===== config.mk =====
export PLATFORM = asap7
export DESIGN_NAME = multicycle_ctrl_fsm_flat
export DESIGN_NICKNAME = d
export VERILOG_FILES = /design/src/rtl/multicycle_ctrl_fsm_if.sv /design/src/rtl/multicycle_ctrl_fsm.sv /design/src/flat_wrapper.sv
export SDC_FILE = /design/constraint.sdc
export NUM_CORES = 1
export LEC_CHECK = 0
export BUFFER_PORTS_ARGS = -buffer_cell BUFx4_ASAP7_75t_R
export CORE_ASPECT_RATIO = 0.9
export CORE_UTILIZATION = 47
export CORNER = TC
export DETAILED_ROUTE_END_ITERATION = 12
export PLACE_DENSITY = 0.72
export SYNTH_ARGS = -nofsm -noshare
export SYNTH_HDL_FRONTEND = slang
export SYNTH_SLANG_ARGS = --single-unit
export TNS_END_PERCENT = 30

===== constraint.sdc =====
# times in ps, capacitances in fF
create_clock -name Clk -period 386 [get_ports Clk]
set_input_delay 77.2 -clock Clk [delete_from_list [all_inputs] [get_ports Clk]]
set_output_delay 77.2 -clock Clk [all_outputs]
set_load 1 [all_outputs]

===== src/rtl/multicycle_ctrl_fsm_if.sv =====
`default_nettype none
// +--------------------------------------------------------------------------+
// | multicycle_ctrl_fsm_if : controller <-> CHARIS datapath signal bundle    |
// | Rev 1.0                                                                  |
// +--------------------------------------------------------------------------+
interface multicycle_ctrl_fsm_if #(
    parameter int INSTR_W = 32,
    parameter int CNT_W   = 16
);
    logic [INSTR_W-1:0] Instr;
    logic               Instr_Valid;
    logic               Zero;
    logic               PC_Sel;
    logic               PC_LdEn;
    logic               RF_B_sel;
    logic               RF_WrData_sel;
    logic               RF_WEn;
    logic               ALU_Bin_sel;
    logic [3:0]         ALU_func;
    logic               MEM_WrEn;
    logic               Mem_In_Out_Sel;
    logic               Busy;
    logic               Illegal_Op;
    logic [CNT_W-1:0]   Retired;

    modport master (
        input  Instr, Instr_Valid, Zero,
        output PC_Sel, PC_LdEn, RF_B_sel, RF_WrData_sel, RF_WEn, ALU_Bin_sel,
               ALU_func, MEM_WrEn, Mem_In_Out_Sel, Busy, Illegal_Op, Retired
    );

    modport slave (
        output Instr, Instr_Valid, Zero,
        input  PC_Sel, PC_LdEn, RF_B_sel, RF_WrData_sel, RF_WEn, ALU_Bin_sel,
               ALU_func, MEM_WrEn, Mem_In_Out_Sel, Busy, Illegal_Op, Retired
    );
endinterface
`default_nettype wire


===== src/rtl/multicycle_ctrl_fsm.sv =====
`default_nettype none
// +--------------------------------------------------------------------------+
// | multicycle_ctrl_fsm : multicycle control unit with per-class state paths |
// | Rev 1.0                                                                  |
// +--------------------------------------------------------------------------+
module multicycle_ctrl_fsm #(
    parameter int INSTR_W   = 32,
    parameter int EX_CYCLES = 1,
    parameter int MEM_LAT   = 1,
    parameter int CNT_W     = 16
) (
    input  wire logic             Clk,
    input  wire logic             Reset,
    multicycle_ctrl_fsm_if.master bus
);
    typedef enum logic [2:0] {
        S_IDLE   = 3'd0,
        S_FETCH  = 3'd1,
        S_DECODE = 3'd2,
        S_EXEC   = 3'd3,
        S_MEM    = 3'd4,
        S_WB     = 3'd5,
        S_PCUPD  = 3'd6
    } state_t;

    typedef enum logic [3:0] {
        C_NOP = 4'd0, C_B = 4'd1, C_ILL = 4'd2, C_RTYPE = 4'd3, C_ADDI = 4'd4,
        C_ANDI = 4'd5, C_ORI = 4'd6, C_BEQ = 4'd7, C_BNE = 4'd8, C_LW = 4'd9,
        C_LB = 4'd10, C_SW = 4'd11, C_SB = 4'd12
    } iclass_t;

    typedef struct packed {
        logic       pc_sel;
        logic       pc_lden;
        logic       rf_b_sel;
        logic       rf_wrdata_sel;
        logic       rf_wen;
        logic       alu_bin_sel;
        logic [3:0] alu_func;
        logic       mem_wren;
        logic       mem_sel;
        logic       busy;
        logic       illegal;
    } ctrl_t;

    localparam logic [3:0] c_EX_LAST  = 4'(EX_CYCLES - 1);
    localparam logic [3:0] c_MEM_LAST = 4'(MEM_LAT - 1);

    function automatic iclass_t classify(input logic [INSTR_W-1:0] ir);
        iclass_t c;
        if (ir == '0) begin
            c = C_NOP;
        end else begin
            case (ir[INSTR_W-1 -: 6])
                6'b111111:                   c = C_B;
                6'b100000:                   c = C_RTYPE;
                6'b111000, 6'b111001,
                6'b110000:                   c = C_ADDI;
                6'b110010:                   c = C_ANDI;
                6'b110011:                   c = C_ORI;
                6'b000000:                   c = C_BEQ;
                6'b000001:                   c = C_BNE;
                6'b001111:                   c = C_LW;
                6'b000011:                   c = C_LB;
                6'b011111:                   c = C_SW;
                6'b000111:                   c = C_SB;
                default:                     c = C_ILL;
            endcase
        end
        return c;
    endfunction

    // ALU/operand controls used in EXEC and held through MEM/WB
    function automatic ctrl_t alu_ctrl(input iclass_t c, input logic [3:0] func);
        ctrl_t k;
        k = '0;
        case (c)
            C_RTYPE:      k.alu_func = func;
            C_ADDI:       k.alu_bin_sel = 1'b1;
            C_ANDI:       begin k.alu_bin_sel = 1'b1; k.alu_func = 4'b0010; end
            C_ORI:        begin k.alu_bin_sel = 1'b1; k.alu_func = 4'b0011; end
            C_BEQ, C_BNE: begin k.rf_b_sel = 1'b1; k.alu_func = 4'b0001; end
            C_LW, C_LB:   k.alu_bin_sel = 1'b1;
            C_SW, C_SB:   begin k.alu_bin_sel = 1'b1; k.rf_b_sel = 1'b1; end
            default:      k = '0;
        endcase
        return k;
    endfunction

    state_t             state_q, state_d;
    logic [INSTR_W-1:0] ir_q, ir_d;
    logic               taken_q, taken_d;
    logic [3:0]         cnt_q, cnt_d;
    logic [CNT_W-1:0]   retired_q, retired_d;
    ctrl_t              ctrl_q, ctrl_d;
    iclass_t            w_cls_q, w_cls_d;
    ctrl_t              w_alu;
    logic               w_is_load, w_is_store, w_is_byte;

    always_comb begin
        state_d   = state_q;
        ir_d      = ir_q;
        taken_d   = taken_q;
        cnt_d     = '0;
        retired_d = retired_q;
        w_cls_q   = classify(ir_q);

        case (state_q)
            S_IDLE:  state_d = S_FETCH;
            S_FETCH: begin
                if (bus.Instr_Valid) begin
                    ir_d    = bus.Instr;
                    state_d = S_DECODE;
                end
            end
            S_DECODE: begin
                if (w_cls_q == C_NOP || w_cls_q == C_B || w_cls_q == C_ILL)
                    state_d = S_PCUPD;
                else
                    state_d = S_EXEC;
            end
            S_EXEC: begin
                if (cnt_q != c_EX_LAST) begin
                    cnt_d = cnt_q + 4'd1;
                end else if (w_cls_q == C_BEQ || w_cls_q == C_BNE) begin
                    taken_d = (w_cls_q == C_BEQ) ? bus.Zero : ~bus.Zero;
                    state_d = S_PCUPD;
                end else if (w_cls_q inside {C_LW, C_LB, C_SW, C_SB}) begin
                    state_d = S_MEM;
                end else begin
                    state_d = S_WB;
                end
            end
            S_MEM: begin
                if (cnt_q != c_MEM_LAST)
                    cnt_d = cnt_q + 4'd1;
                else
                    state_d = (w_cls_q == C_SW || w_cls_q == C_SB) ? S_PCUPD : S_WB;
            end
            S_WB:    state_d = S_PCUPD;
            S_PCUPD: begin
                state_d   = S_FETCH;
                retired_d = retired_q + 1'b1;
            end
            default: state_d = S_IDLE;
        endcase

        // Outputs are decoded from the next register contents so they land
        // in flops aligned with the state they belong to.
        w_cls_d    = classify(ir_d);
        w_alu      = alu_ctrl(w_cls_d, ir_d[3:0]);
        w_is_load  = (w_cls_d == C_LW || w_cls_d == C_LB);
        w_is_store = (w_cls_d == C_SW || w_cls_d == C_SB);
        w_is_byte  = (w_cls_d == C_LB || w_cls_d == C_SB);
        ctrl_d     = '0;
        case (state_d)
            S_DECODE: ctrl_d.illegal = (w_cls_d == C_ILL);
            S_EXEC:   ctrl_d = w_alu;
            S_MEM: begin
                ctrl_d          = w_alu;
                ctrl_d.mem_sel  = w_is_byte;
                ctrl_d.mem_wren = w_is_store && (cnt_d == c_MEM_LAST);
            end
            S_WB: begin
                if (w_is_load) begin
                    ctrl_d.rf_wrdata_sel = 1'b1;
                    ctrl_d.mem_sel       = w_is_byte;
                end else begin
                    ctrl_d = w_alu;
                end
                ctrl_d.rf_wen = 1'b1;
            end
            S_PCUPD: begin
                ctrl_d.pc_lden = 1'b1;
                ctrl_d.pc_sel  = (w_cls_d == C_B) ||
                                 ((w_cls_d == C_BEQ || w_cls_d == C_BNE) && taken_d);
            end
            default: ctrl_d = '0;
        endcase
        ctrl_d.busy = (state_d != S_IDLE);
    end

    always_ff @(posedge Clk) begin
        if (Reset) begin
            state_q   <= S_IDLE;
            ir_q      <= '0;
            taken_q   <= 1'b0;
            cnt_q     <= '0;
            retired_q <= '0;
            ctrl_q    <= '0;
        end else begin
            state_q   <= state_d;
            ir_q      <= ir_d;
            taken_q   <= taken_d;
            cnt_q     <= cnt_d;
            retired_q <= retired_d;
            ctrl_q    <= ctrl_d;
        end
    end

    assign bus.PC_Sel         = ctrl_q.pc_sel;
    assign bus.PC_LdEn        = ctrl_q.pc_lden;
    assign bus.RF_B_sel       = ctrl_q.rf_b_sel;
    assign bus.RF_WrData_sel  = ctrl_q.rf_wrdata_sel;
    assign bus.RF_WEn         = ctrl_q.rf_wen;
    assign bus.ALU_Bin_sel    = ctrl_q.alu_bin_sel;
    assign bus.ALU_func       = ctrl_q.alu_func;
    assign bus.MEM_WrEn       = ctrl_q.mem_wren;
    assign bus.Mem_In_Out_Sel = ctrl_q.mem_sel;
    assign bus.Busy           = ctrl_q.busy;
    assign bus.Illegal_Op     = ctrl_q.illegal;
    assign bus.Retired        = retired_q;
endmodule
`default_nettype wire


===== src/flat_wrapper.sv =====
// flat-port wrapper written by rule: the top's interface ports become plain ports
module multicycle_ctrl_fsm_flat 
#(
    parameter int INSTR_W   = 32,
    parameter int EX_CYCLES = 1,
    parameter int MEM_LAT   = 1,
    parameter int CNT_W     = 16
)
  (Clk, Reset, bus_Instr, bus_Instr_Valid, bus_Zero, bus_PC_Sel, bus_PC_LdEn, bus_RF_B_sel, bus_RF_WrData_sel, bus_RF_WEn, bus_ALU_Bin_sel, bus_ALU_func, bus_MEM_WrEn, bus_Mem_In_Out_Sel, bus_Busy, bus_Illegal_Op, bus_Retired);
  multicycle_ctrl_fsm_if #(.INSTR_W(INSTR_W), .CNT_W(CNT_W)) bus_i ();
  input  wire logic Clk;
  input  wire logic Reset;
  input wire logic [$bits(bus_i.Instr)-1:0] bus_Instr;
  input wire logic [$bits(bus_i.Instr_Valid)-1:0] bus_Instr_Valid;
  input wire logic [$bits(bus_i.Zero)-1:0] bus_Zero;
  output wire logic [$bits(bus_i.PC_Sel)-1:0] bus_PC_Sel;
  output wire logic [$bits(bus_i.PC_LdEn)-1:0] bus_PC_LdEn;
  output wire logic [$bits(bus_i.RF_B_sel)-1:0] bus_RF_B_sel;
  output wire logic [$bits(bus_i.RF_WrData_sel)-1:0] bus_RF_WrData_sel;
  output wire logic [$bits(bus_i.RF_WEn)-1:0] bus_RF_WEn;
  output wire logic [$bits(bus_i.ALU_Bin_sel)-1:0] bus_ALU_Bin_sel;
  output wire logic [$bits(bus_i.ALU_func)-1:0] bus_ALU_func;
  output wire logic [$bits(bus_i.MEM_WrEn)-1:0] bus_MEM_WrEn;
  output wire logic [$bits(bus_i.Mem_In_Out_Sel)-1:0] bus_Mem_In_Out_Sel;
  output wire logic [$bits(bus_i.Busy)-1:0] bus_Busy;
  output wire logic [$bits(bus_i.Illegal_Op)-1:0] bus_Illegal_Op;
  output wire logic [$bits(bus_i.Retired)-1:0] bus_Retired;
  assign bus_i.Instr = bus_Instr;
  assign bus_i.Instr_Valid = bus_Instr_Valid;
  assign bus_i.Zero = bus_Zero;
  assign bus_PC_Sel = bus_i.PC_Sel;
  assign bus_PC_LdEn = bus_i.PC_LdEn;
  assign bus_RF_B_sel = bus_i.RF_B_sel;
  assign bus_RF_WrData_sel = bus_i.RF_WrData_sel;
  assign bus_RF_WEn = bus_i.RF_WEn;
  assign bus_ALU_Bin_sel = bus_i.ALU_Bin_sel;
  assign bus_ALU_func = bus_i.ALU_func;
  assign bus_MEM_WrEn = bus_i.MEM_WrEn;
  assign bus_Mem_In_Out_Sel = bus_i.Mem_In_Out_Sel;
  assign bus_Busy = bus_i.Busy;
  assign bus_Illegal_Op = bus_i.Illegal_Op;
  assign bus_Retired = bus_i.Retired;
  multicycle_ctrl_fsm #(.INSTR_W(INSTR_W), .EX_CYCLES(EX_CYCLES), .MEM_LAT(MEM_LAT), .CNT_W(CNT_W)) u_core (.Clk(Clk), .Reset(Reset), .bus(bus_i));
endmodule

# After elaboration in Yosys (flattened, before gate mapping)
# Memory sizes are Yosys's and may differ from the RTL's. A register that Yosys moved wholly into a read port is not among the register bits.
# Cells that the tools add are included.
# W data, S select, Z words.
# totals
output_inout_bits	30
romBits	512
n_memories	2
reg_bits	70
in_bits	36
# classes
reduce_logical	25
bitwise	2
muxes	28
addsub	2
n_eq_ne	31
# memory_table
memory	words	word_bits	rd	rd_ports_with_merged_regs	write_ports	line_no	text
(no name shown)	64	4	1	1	0	multicycle_ctrl_fsm.sv:54	case (ir[INSTR_W-1 -: 6])
(no name shown)	64	4	1	0	0	multicycle_ctrl_fsm.sv:54	
# op_table
op	n
$logic_not A32 Y1	2
$mux W32	2
$eq A4 B4 Y1 const B	10
$pmux W11 S3	1
$eq A4 B3 Y1 const B	5
$eq A3 B3 Y1 const B	6
$pmux W3 S6	1
$add A16 B1 Y16 const B	1
$mux W4	4
$pmux W4 S4	1
$mux W3	5
$eq A3 B2 Y1 const B	4
$eq A4 B2 Y1 const B	3
$mux W6	2
$mux W1	10
$logic_or A1 B1 Y1	9
$eq A4 B1 Y1 const B	2
$logic_not A4 Y1	2
$reduce_bool A4 Y1	2
$reduce_or A2 Y1	4
$reduce_or A7 Y1	1
$add A4 B1 Y4 const B	1
$pmux W2 S2	1
$reduce_or A4 Y1	1
other kinds (6)	8

# Depth between registers and ports, before layout
# Gate-level depths: netlist (run 1).
# logic_depth
ltp_word	11
mapped_depth	11
depth_no_buf	8

# Least setup slack after synthesis (run 1)
# Ideal clock, no wire load.
# synth_path
path_type	register to register
start	register u_core.ir_q[26]
end	register u_core.ctrl_q, in the netlist u_core.bus.ALU_Bin_sel
path_slack_ps	-2.3
path_stages_with_launch	10
t_arrival_ps	381.6
path_cell_list	DFFHQNx1 -> BUFx12f -> AND4x2 -> AND5x1 -> AND4x2 -> OA211x2 -> NOR3x2 -> OA211x2 -> OR3x2 -> OA211x2
# synth_between
elab_chain_cells	10
word_cells_on_any_way	43
classes_between	eq/ne: 18; mux: 14; reduce/logical: 10; memory: 1
# synth_rtl
element	line_no	text
from (decl)	multicycle_ctrl_fsm.sv:91	logic [INSTR_W-1:0] ir_q, ir_d;
from (signal assigned)	multicycle_ctrl_fsm.sv:193	ir_q <= ir_d;
branches (longest 9 deep; another with $mem_v2 Z64 W4)	--	
$pmux W11 S3 *	multicycle_ctrl_fsm.sv:156	case (state_d)
to (signal assigned)	multicycle_ctrl_fsm.sv:197	ctrl_q <= ctrl_d;
to (decl)	multicycle_ctrl_fsm.sv:95	ctrl_t ctrl_q, ctrl_d;
# Every way passes the cells marked *.
# A chain may end at the register's enable or synchronous reset.

# Worst setup path after layout (run 1)
# layout_path
start	register u_core.state_q[0]
end	register u_core.ctrl_q, in the netlist u_core.bus.ALU_Bin_sel
# layout_between
elab_chain_cells	9
word_cells_on_any_way	31
classes_between	eq/ne: 16; mux: 9; reduce/logical: 5; memory: 1
# layout_rtl
element	line_no	text
from (decl)	multicycle_ctrl_fsm.sv:90	state_t state_q, state_d;
from (signal assigned)	multicycle_ctrl_fsm.sv:192	state_q <= state_d;
$eq A3 B1 Y1	multicycle_ctrl_fsm.sv:108	case (state_q)
$mux W32	multicycle_ctrl_fsm.sv:108	
$mem_v2 Z64 W4 / $logic_not A32 Y1 (equally long branches)	--	
$mux W4	multicycle_ctrl_fsm.sv:51	if (ir == '0) begin
$eq A4 B3 Y1, or another cell as far along	multicycle_ctrl_fsm.sv:77	case (c)
$reduce_or A7 Y1 (no source line)	--	
$mux W1	multicycle_ctrl_fsm.sv:77	
$mux W6	multicycle_ctrl_fsm.sv:165	if (w_is_load) begin
$pmux W11 S3 *	multicycle_ctrl_fsm.sv:156	
# Every way passes the cells marked *; elsewhere a longest branch is shown, timed or not.

==> flow_metrics.py, run 1 <==
metrics = {
    "sta": {
        "drv_slew": 0,
        "post-route-period-util": 0.990,
        "finalClockSkew_ps": 4.85,
        "hold_viol_final": 0,
        "setup_viol": 0,
        "worst_pin_slew_ps": 101,
        "max_slew_margin": 0.686,
        "timing.fmax_mhz": 2620,
        "rsz0062_at_grt": "true",
        "finalCriticalPeriod_ps": 382,
    },
    "worst_setup_path": {
        "reg2reg_slack_ps": 4,
        "reg2regPathDepth": 8,
        "crit_required_ps": 446,
        "path_max_fanout": 16,
        "r2r-end": "u_core.bus.ALU_Bin_sel$_SDFF_PP0_",
        "critical_path_class": "reg -> reg",
        "endpoint_kind": "register",
        "crit_path_start_kind": "register",
        "r2r_start": "u_core.state_q[0]$_SDFF_PP0_",
        "arrival_ps": 442,
    },
    "grt": {
        "grt_max_degree": 31,
        "grt_pass1_wl_um": 2140,
        "grt-ovfl-total": 0,
        "grt_pass1_vias": 4524,
        "grtUsageTotal": 0.0917,
    },
    "detailed_routing": {
        "drtAntennaViolNets": 0,
        "wl_m2_um": 500,
        "wl_m3_um": 649,
        "drc": 0,
        "vias": 4944,
        "m4WireLength_um": 167,
        "first_pass_iters": 4,
        "routed_wl_um": 1360,
        "viasPerCell": 7.21,
        "drt-initial-drc-count": 173,
        "avgRoutedWirePerCell_um": 1.98,
    },
    "yosys": {
        "synth_flop_cell": "DFFHQNx1",
        "synth.distinct_cells": 43,
        "ys_warn_count": 1,
        "ys_ff_latch": 74,
        "async_flop_share": 0,
        "synth_fp_nets": 531,
        "synthTopCellsByArea": "DFFHQNx1 34%, OA211x2 6.1%, NAND2x1 5.8%, NOR2x1 4.4%, AND2x2 4.0%",
        "yosysTopAreaCellShare": 0.342,
        "yosysTopAreaCell": "DFFHQNx1",
        "ys_seq_area_frac": 0.342,
        "netlist_instances": 495,
        "synth_area_sq_um": 63.1,
        "synth_area_per_cell_sq_um": 0.127,
    },
    "min_path": {
        "hold_path_depth": 2,
        "hp-start": "Reset",
        "min_to": "u_core.state_q[1]$_SDFF_PP0_",
        "min-delay-path-class": "in -> reg",
    },
    "floorplan": {
        "start_util": 0.481,
        "die_w_um": 14.2,
        "coreArea_sq_um": 131,
        "io_pins": 66,
        "row_count": 40,
        "die_area_sq_um": 185,
        "die-height_um": 13.0,
    },
    "clocking": {
        "cts_buffers": 9,
        "postCtsHoldBufs": 0,
        "cts_sinks": 74,
        "clock_latency_ps": 65,
        "cts.clk_slew.worst_paths_ps": 26,
        "h-tree-depth": 3,
        "cts_tree": "built",
        "clock_path_buffers": 2,
        "root_buffer": "BUFx4",
    },
    "power": {
        "ir_worst_vdd_mv": 2.72,
        "p_per_area_nw_per_um2": 9920,
        "p_leak_nw": 76.3,
    },
    "place": {
        "gp_congestion": 0.590,
        "hpwlAfterDp_um": 1050,
        "dpl-instance-area_sq_um": 74.5,
        "numPortBuffers": 65,
    },
    "layout": {
        "nets": 638,
        "fin_area_sq_um": 77.2,
        "register_area_sq_um": 21.6,
        "syn_to_final_growth_pct": 22.3,
        "multi_input_area_sq_um": 36.4,
        "diodes": 0,
        "layout_common_cells": "74 x DFFHQNx1, 74 x BUFx4, 59 x BUFx3, 47 x INVx1, 42 x NAND2x1",
        "fill_cells": 671,
        "layout-drive-gt1-share": 0.442,
        "utilization": 0.588,
    },
    "run": {
        "maxCapViolCount": 0,
    },
    "run_status": {
        "status": "completed",
    },
}
-- through the flow --
step	hold WS [ps]	total power [mW]	instances	setup TNS [ps]	setup slack, ps
finish	35.3	0.765	686	0	3.77
global route	33.0	0.789	686	-7.36	-3.75
CTS	33.9	0.758	680	0	0.726
detailed placement	63.3	0.597	664	-86.2	-19.4
global placement	62.7	0.595	664	-56.1	-15.2
floorplan	61.5	0.524	495	0	0.257
-- synthesized netlist by cell type, types with 15 or more instances --
cell type   n
NAND2x1    42
DFFHQNx1   74
AND3x1     24
OA211x2    33
OR3x1      20
BUFx2      29
AND2x2     29
NOR2x1     32
OAI21x1    15
AO21x1     18
INVx1      48
-- per-layer routing --
layer / part of all wire / up-vias / GRT usage
M1: - / 1978 / -
M2: 0.37 / 2571 / 0.203
M3: 0.48 / 349 / 0.180
M4: 0.12 / 46 / 0.0408
M5: 0.031 / 0 / 0.0252
M6: 0 / 0 / 0
M7: 0 / - / 0
-- worst max-delay path by stage --
stage / startpoint / endpoint / slack [ps] / cells after the start
4_1_cts: u_core.state_q[0]$_SDFF_PP0_ / u_core.bus.ALU_Bin_sel$_SDFF_PP0_ / 0.7 / 9
3_3_place_gp: bus_Instr_Valid / u_core.bus.ALU_Bin_sel$_SDFF_PP0_ / -15 / 10
5_1_grt: u_core.state_q[0]$_SDFF_PP0_ / u_core.bus.RF_B_sel$_SDFF_PP0_ / -4 / 9
2_1_floorplan: u_core.ir_q[26]$_SDFF_PP0_ / u_core.bus.ALU_Bin_sel$_SDFF_PP0_ / 0.3 / 9
3_5_place_dp: bus_Instr_Valid / u_core.bus.ALU_Bin_sel$_SDFF_PP0_ / -19 / 10
6_report: u_core.state_q[0]$_SDFF_PP0_ / u_core.bus.ALU_Bin_sel$_SDFF_PP0_ / 4 / 8
-- critical path, cell delays in order, from the launching register on --
cell      delay (ps)
DFFHQNx1          67
BUFx3             40
OR4x1             53
AO221x1           37
AO221x1           35
OR3x1             35
OA31x2            25
OR3x2             39
OA211x2           41
-- cells by family after synthesis --
family	count (synthesis)	synth area share
compound gates	116	0.233
simple gates	212	0.319
buf+inv	84	0.0830
xor+xnor	9	0.0231
flops	74	0.342
-- flip-flops by register name (all words and copies together), names as in the netlist, 3 cells and up, named ones only --
| register | flops |
|---|---|
| u_core.ir_q | 32 |
| u_core.bus.Retired | 16 |
| u_core.bus.ALU_func | 4 |
| u_core.cnt_q | 4 |
| u_core.state_q | 3 |
-- where the power goes --
| part | internal [mW] | switching, mW |
|---|---|---|
| Combinational | 0.168 | 0.151 |
| Sequential | 0.261 | 0.0172 |
| Clock | 0.0846 | 0.0829 |
| Total | 0.514 | 0.251 |
-- cell type report --
class,instances,area share
Clock buffer,13,0.0221
Clock inverter,2,0.00246
Inverter,48,0.0274
Multi-Input combinational cell,337,0.471
Sequential cell,74,0.280
Tap cell,80,0.0302
Timing Repair Buffer,132,0.167
-- timing repair --
| item | in CTS | in global routing |
|---|---|---|
| pin swaps | 0 | 5 |
| gates cloned | 0 | 1 |
| setup buffers | 1 | 5 |
| endpoints found under the setup margin | 2 | 3 |
| gates resized for setup | 1 | 3 |
(Power assumes the default switching activity.)
==> run 2: changes to the inputs <==
Settings changed: PLACE_DENSITY 0.72 to 0.81, REMOVE_ABC_BUFFERS set to 1.
==> flow_metrics.py, run 2 (synthesis results as in run 1) <==
metrics = {
    "worst_setup_path": {
        "crit_required_ps": 444,
        "reg2regPathDepth": 10,
        "endpoint_kind": "register",
        "crit_start": "u_core.state_q[1]$_SDFF_PP0_",
        "path_max_fanout": 9,
        "arrival_ps": 439,
        "reg2reg_slack_ps": 4,
        "critical_path_class": "reg -> reg",
        "r2r-end": "u_core.bus.RF_B_sel$_SDFF_PP0_",
        "crit_path_start_kind": "register",
        "r2r_start": "u_core.state_q[1]$_SDFF_PP0_",
        "crit_path_end": "u_core.bus.RF_B_sel$_SDFF_PP0_",
    },
    "detailed_routing": {
        "first_pass_iters": 5,
        "drtAntennaViolNets": 0,
        "routed_wl_um": 1390,
        "avgRoutedWirePerCell_um": 2.01,
        "wl_m2_um": 511,
        "m4WireLength_um": 183,
        "drt-initial-drc-count": 116,
        "viasPerCell": 7.38,
        "topRoutingLayerUsed": "M6",
        "vias": 5084,
        "drc": 0,
        "wl_m3_um": 649,
    },
    "sta": {
        "post-route-period-util": 0.989,
        "drv_slew": 0,
        "worst_pin_slew_ps": 104,
        "timing.fmax_mhz": 2620,
        "finalCriticalPeriod_ps": 382,
        "finalClockSkew_ps": 4.81,
        "rsz0062_at_grt": "true",
        "hold_viol_final": 0,
        "setup_viol": 0,
        "max_slew_margin": 0.674,
    },
    "min_path": {
        "min-delay-path-class": "in -> reg",
        "hp-start": "Reset",
    },
    "run": {
        "maxCapViolCount": 0,
    },
    "power": {
        "ir_worst_vdd_mv": 2.72,
        "p_leak_nw": 76.8,
        "p_per_area_nw_per_um2": 9670,
        "finalPower_mw": 0.748,
    },
    "layout": {
        "regMostFlops": "u_core.ir_q",
        "register_area_sq_um": 21.6,
        "fill_cells": 661,
        "final_cells": 689,
        "layout-drive-gt1-share": 0.447,
        "layout_common_cells": "74 x DFFHQNx1, 74 x BUFx4, 55 x BUFx3, 46 x INVx1, 42 x NAND2x1",
        "syn_to_final_growth_pct": 22.6,
        "multi_input_area_sq_um": 36.4,
        "utilization": 0.590,
        "nets": 640,
        "diodes": 0,
        "largest_reg_flops": 32,
        "fin_area_sq_um": 77.4,
    },
    "run_status": {
        "status": "completed",
    },
    "place": {
        "numPortBuffers": 65,
        "gp_congestion": 0.660,
        "dpl-instance-area_sq_um": 74.1,
        "dp_cells": 656,
        "hpwlAfterDp_um": 1080,
    },
    "clocking": {
        "clock_path_buffers": 2,
        "root_buffer": "BUFx4",
        "h-tree-depth": 3,
        "clock_latency_ps": 64,
        "cts_tree": "built",
        "cts_buffers": 9,
        "cts.clk_slew.worst_paths_ps": 25,
        "cts_sinks": 74,
    },
    "floorplan": {
        "coreArea_sq_um": 131,
        "start_util": 0.481,
        "die_w_um": 14.2,
        "row_count": 40,
        "io_pins": 66,
        "die_area_sq_um": 185,
        "die-height_um": 13.0,
    },
    "grt": {
        "grt-ovfl-total": 0,
        "grt_pass1_wl_um": 2150,
        "grt_max_degree": 35,
        "grtUsageTotal": 0.0910,
        "grt_pass1_vias": 4571,
    },
}
==> run 2: timing repair <==
item                       CTS  global route
setup endpoints to repair    2             3
hold buffers                 0             0
gates resized for setup      1             6
setup buffers                2            13
pin swaps                    2            12
gates cloned                 0             2
==> run 2: metrics by stage <==
step,hold slack (ps),worst slack (ps),setup TNS [ps]
CTS,36.3,1.17,0
floorplan,61.5,-347,-9125
global route,34.5,-2.43,-4.82
global placement,63.5,-12.2,-32.0
finish,37.4,4.33,0
detailed placement,65.1,-16.9,-72.1
==> run 2: routing by layer <==
layer	vias to the layer above	track usage
M6	0	0
M4	48	0.0296
M7	-	0
M2	2666	0.215
M3	385	0.173
M5	2	0.0293
M1	1983	-
==> run 2: how the worst min path moves through the flow <==
stage                                              end  cells after the start  slack [ps]
after floorplan              u_core.taken_q$_SDFF_PP0_                      2          61
after global placement       u_core.taken_q$_SDFF_PP0_                      2          63
after detailed placement     u_core.taken_q$_SDFF_PP0_                      2          65
after CTS                   u_core.ir_q[26]$_SDFF_PP0_                      2          36
after global routing      u_core.state_q[1]$_SDFF_PP0_                      2          35
final                     u_core.state_q[1]$_SDFF_PP0_                      2          37
==> run 2: critical path, cell delays in order (launching register included) <==
cell	delay, ps
DFFHQNx1	57
BUFx6f	24
NAND2x2	11
OR3x2	44
BUFx6f	25
AO221x1	34
AO221x1	37
OR3x1	35
OA31x2	25
OR3x2	39
OA211x2	41
==> run 2: area by class of cell <==
class	count	share of cell area
inverters	48	0.0275
repair buffers	133	0.172
clock buffers	13	0.0179
multi-input cells	338	0.470
flip-flops and latches	74	0.279
well taps	80	0.0302
clock inverters	3	0.00320
==> run 2: where the power goes <==
group	internal (mW)	switching, mW	total, mW
Combinational	0.171	0.154	0.325
Clock	0.0644	0.0807	0.145
Sequential	0.261	0.0166	0.278
Total	0.497	0.251	0.748
==> run 3: changes to the inputs <==
Settings changed: CORE_UTILIZATION 47 to 40, PLACE_DENSITY 0.81 to 0.73.
==> flow_metrics.py, run 3 (synthesis results as in run 1) <==
metrics = {
    "place": {
        "gp_congestion": 0.637,
        "hpwlAfterDp_um": 1040,
        "dpl-instance-area_sq_um": 73.7,
        "numPortBuffers": 65,
    },
    "floorplan": {
        "die-height_um": 13.9,
        "io_pins": 66,
        "row_count": 43,
        "die_area_sq_um": 212,
        "die_w_um": 15.2,
        "coreArea_sq_um": 153,
        "start_util": 0.412,
    },
    "worst_setup_path": {
        "cp_num_buf_inv": 0,
        "reg2regPathDepth": 8,
        "cp.depth": 8,
        "path_max_fanout": 5,
        "arrival_ps": 434,
        "r2r_start": "u_core.state_q[1]$_SDFF_PP0_",
        "crit_path_start_kind": "register",
        "worst_path_dominant_cell_family": "simple AND/OR/NAND/NOR gates",
        "crit_required_ps": 440,
        "worstPathCellList": "OR2x2, OR5x1, OR4x1, OR3x1, OR2x2, OR3x1, XNOR2x1, AND2x2",
        "cpPeakStageDelay_ps": 77,
        "reg2reg_slack_ps": 6,
        "r2r-end": "u_core.bus.Retired[15]$_SDFFE_PP0P_",
        "critical_path_class": "reg -> reg",
        "endpoint_kind": "register",
        "cp_slowest_cell": "DFFHQNx2",
    },
    "layout": {
        "fin_area_sq_um": 77.8,
        "syn_to_final_growth_pct": 23.3,
        "layout_common_cells": "74 x BUFx4, 73 x DFFHQNx1, 49 x BUFx3, 47 x INVx1, 42 x NAND2x1",
        "regMostFlops": "u_core.ir_q",
        "nets": 632,
        "layout-drive-gt1-share": 0.443,
        "largest_reg_flops": 32,
        "layout_commonest_cell": "BUFx4",
        "fill_cells": 752,
        "diodes": 0,
    },
    "detailed_routing": {
        "m4WireLength_um": 135,
        "drt-initial-drc-count": 107,
        "viasPerCell": 7.25,
        "first_pass_iters": 3,
        "avgRoutedWirePerCell_um": 1.97,
        "drc": 0,
        "wl_m2_um": 553,
        "routed_wl_um": 1350,
        "drtAntennaViolNets": 0,
        "vias": 4980,
        "wl_m3_um": 617,
    },
    "sta": {
        "max_slew_margin": 0.682,
        "worst_pin_slew_ps": 102,
        "setup_viol": 0,
        "rsz0062_at_grt": "true",
        "post-route-period-util": 0.984,
        "finalCriticalPeriod_ps": 380,
        "fin_hold_ws_ps": 34.8,
        "hold_viol_final": 0,
        "finalClockSkew_ps": 4.19,
        "timing.fmax_mhz": 2630,
        "drv_slew": 0,
    },
    "grt": {
        "grt_max_degree": 49,
        "grtUsageTotal": 0.0784,
        "grt_pass1_wl_um": 2170,
        "grt_pass1_vias": 4499,
        "grt-ovfl-total": 0,
    },
    "clocking": {
        "cts_tree": "built",
        "cts_sinks": 74,
        "cts_buffers": 9,
        "h-tree-depth": 3,
        "cts.clk_slew.worst_paths_ps": 24,
        "clock_path_buffers": 2,
        "clock_latency_ps": 65,
        "root_buffer": "BUFx4",
    },
    "min_path": {
        "hold_path_depth": 2,
        "min_to": "u_core.state_q[1]$_SDFF_PP0_",
        "min-delay-path-class": "in -> reg",
        "hp-start": "Reset",
    },
    "run_status": {
        "status": "completed",
    },
    "power": {
        "p_per_area_nw_per_um2": 10400,
        "ir_worst_vdd_mv": 4.09,
        "p_leak_nw": 76.7,
    },
    "run": {
        "maxCapViolCount": 0,
    },
}
[run 3: changes by cell type in the layout (fill, tap and decap cells not counted), sizes merged]
cell  previous run  this run
BUF            146       139
INV             51        50
[run 3: stage by stage]
step                      setup TNS (ps)   util  setup WS, ps  cells  power [mW]
final                                  0  0.509          6.11    687       0.807
after global placement              -128  0.482         -20.8    657       0.593
after detailed placement            -150  0.482         -23.9    657       0.596
after floorplan                    -9125      -          -347    459       0.511
after CTS                              0  0.499          4.34    674       0.793
after global routing              -0.976  0.509        -0.732    687       0.830
[run 3: report_power, final]
| part | total (mW) | switching [mW] | internal [mW] |
|---|---|---|---|
| logic | 0.326 | 0.152 | 0.175 |
| clock network | 0.202 | 0.0854 | 0.117 |
| registers | 0.279 | 0.0175 | 0.261 |
[run 3: routing by layer]
| metal | vias up | part of all wire | GRT usage |
|---|---|---|---|
| M1 | 1967 | - | - |
| M6 | 0 | 0 | 0 |
| M2 | 2669 | 0.41 | 0.191 |
| M7 | - | 0 | 0 |
| M5 | 0 | 0.035 | 0.0293 |
| M4 | 42 | 0.10 | 0.0224 |
| M3 | 302 | 0.46 | 0.142 |
[run 3: worst max path at each step]
stage | from | to | slack, ps
6_report | u_core.state_q[1]$_SDFF_PP0_ | u_core.bus.Retired[15]$_SDFFE_PP0P_ | 6
4_1_cts | u_core.state_q[0]$_SDFF_PP0_ | u_core.bus.RF_B_sel$_SDFF_PP0_ | 4
3_3_place_gp | bus_Instr_Valid | u_core.bus.ALU_Bin_sel$_SDFF_PP0_ | -21
3_5_place_dp | bus_Instr_Valid | u_core.bus.ALU_Bin_sel$_SDFF_PP0_ | -24
2_1_floorplan | u_core.state_q[2]$_SDFF_PP0_ | u_core.bus.ALU_Bin_sel$_SDFF_PP0_ | -347
5_1_grt | u_core.state_q[1]$_SDFF_PP0_ | u_core.bus.Retired[15]$_SDFFE_PP0P_ | -0.7
[run 3: cell type report]
class | instances | area [sq um] | share of cell area
repair buffers | 125 | 12.6 | 0.162
clock inverters | 2 | 0.219 | 0.00281
multi-input cells | 338 | 36.5 | 0.469
flip-flops and latches | 74 | 21.6 | 0.277
well taps | 86 | 2.51 | 0.0322
inverters | 48 | 2.11 | 0.0272
clock buffers | 14 | 2.23 | 0.0287
[run 3: repair_timing]
action / 4_1_cts / 5_1_grt
hold buffers: 0 / 0
resized for setup: 2 / 7
endpoints found under the setup margin: 6 / 7
pin swaps: 0 / 11
setup buffers: 1 / 12
gates cloned: 0 / 1
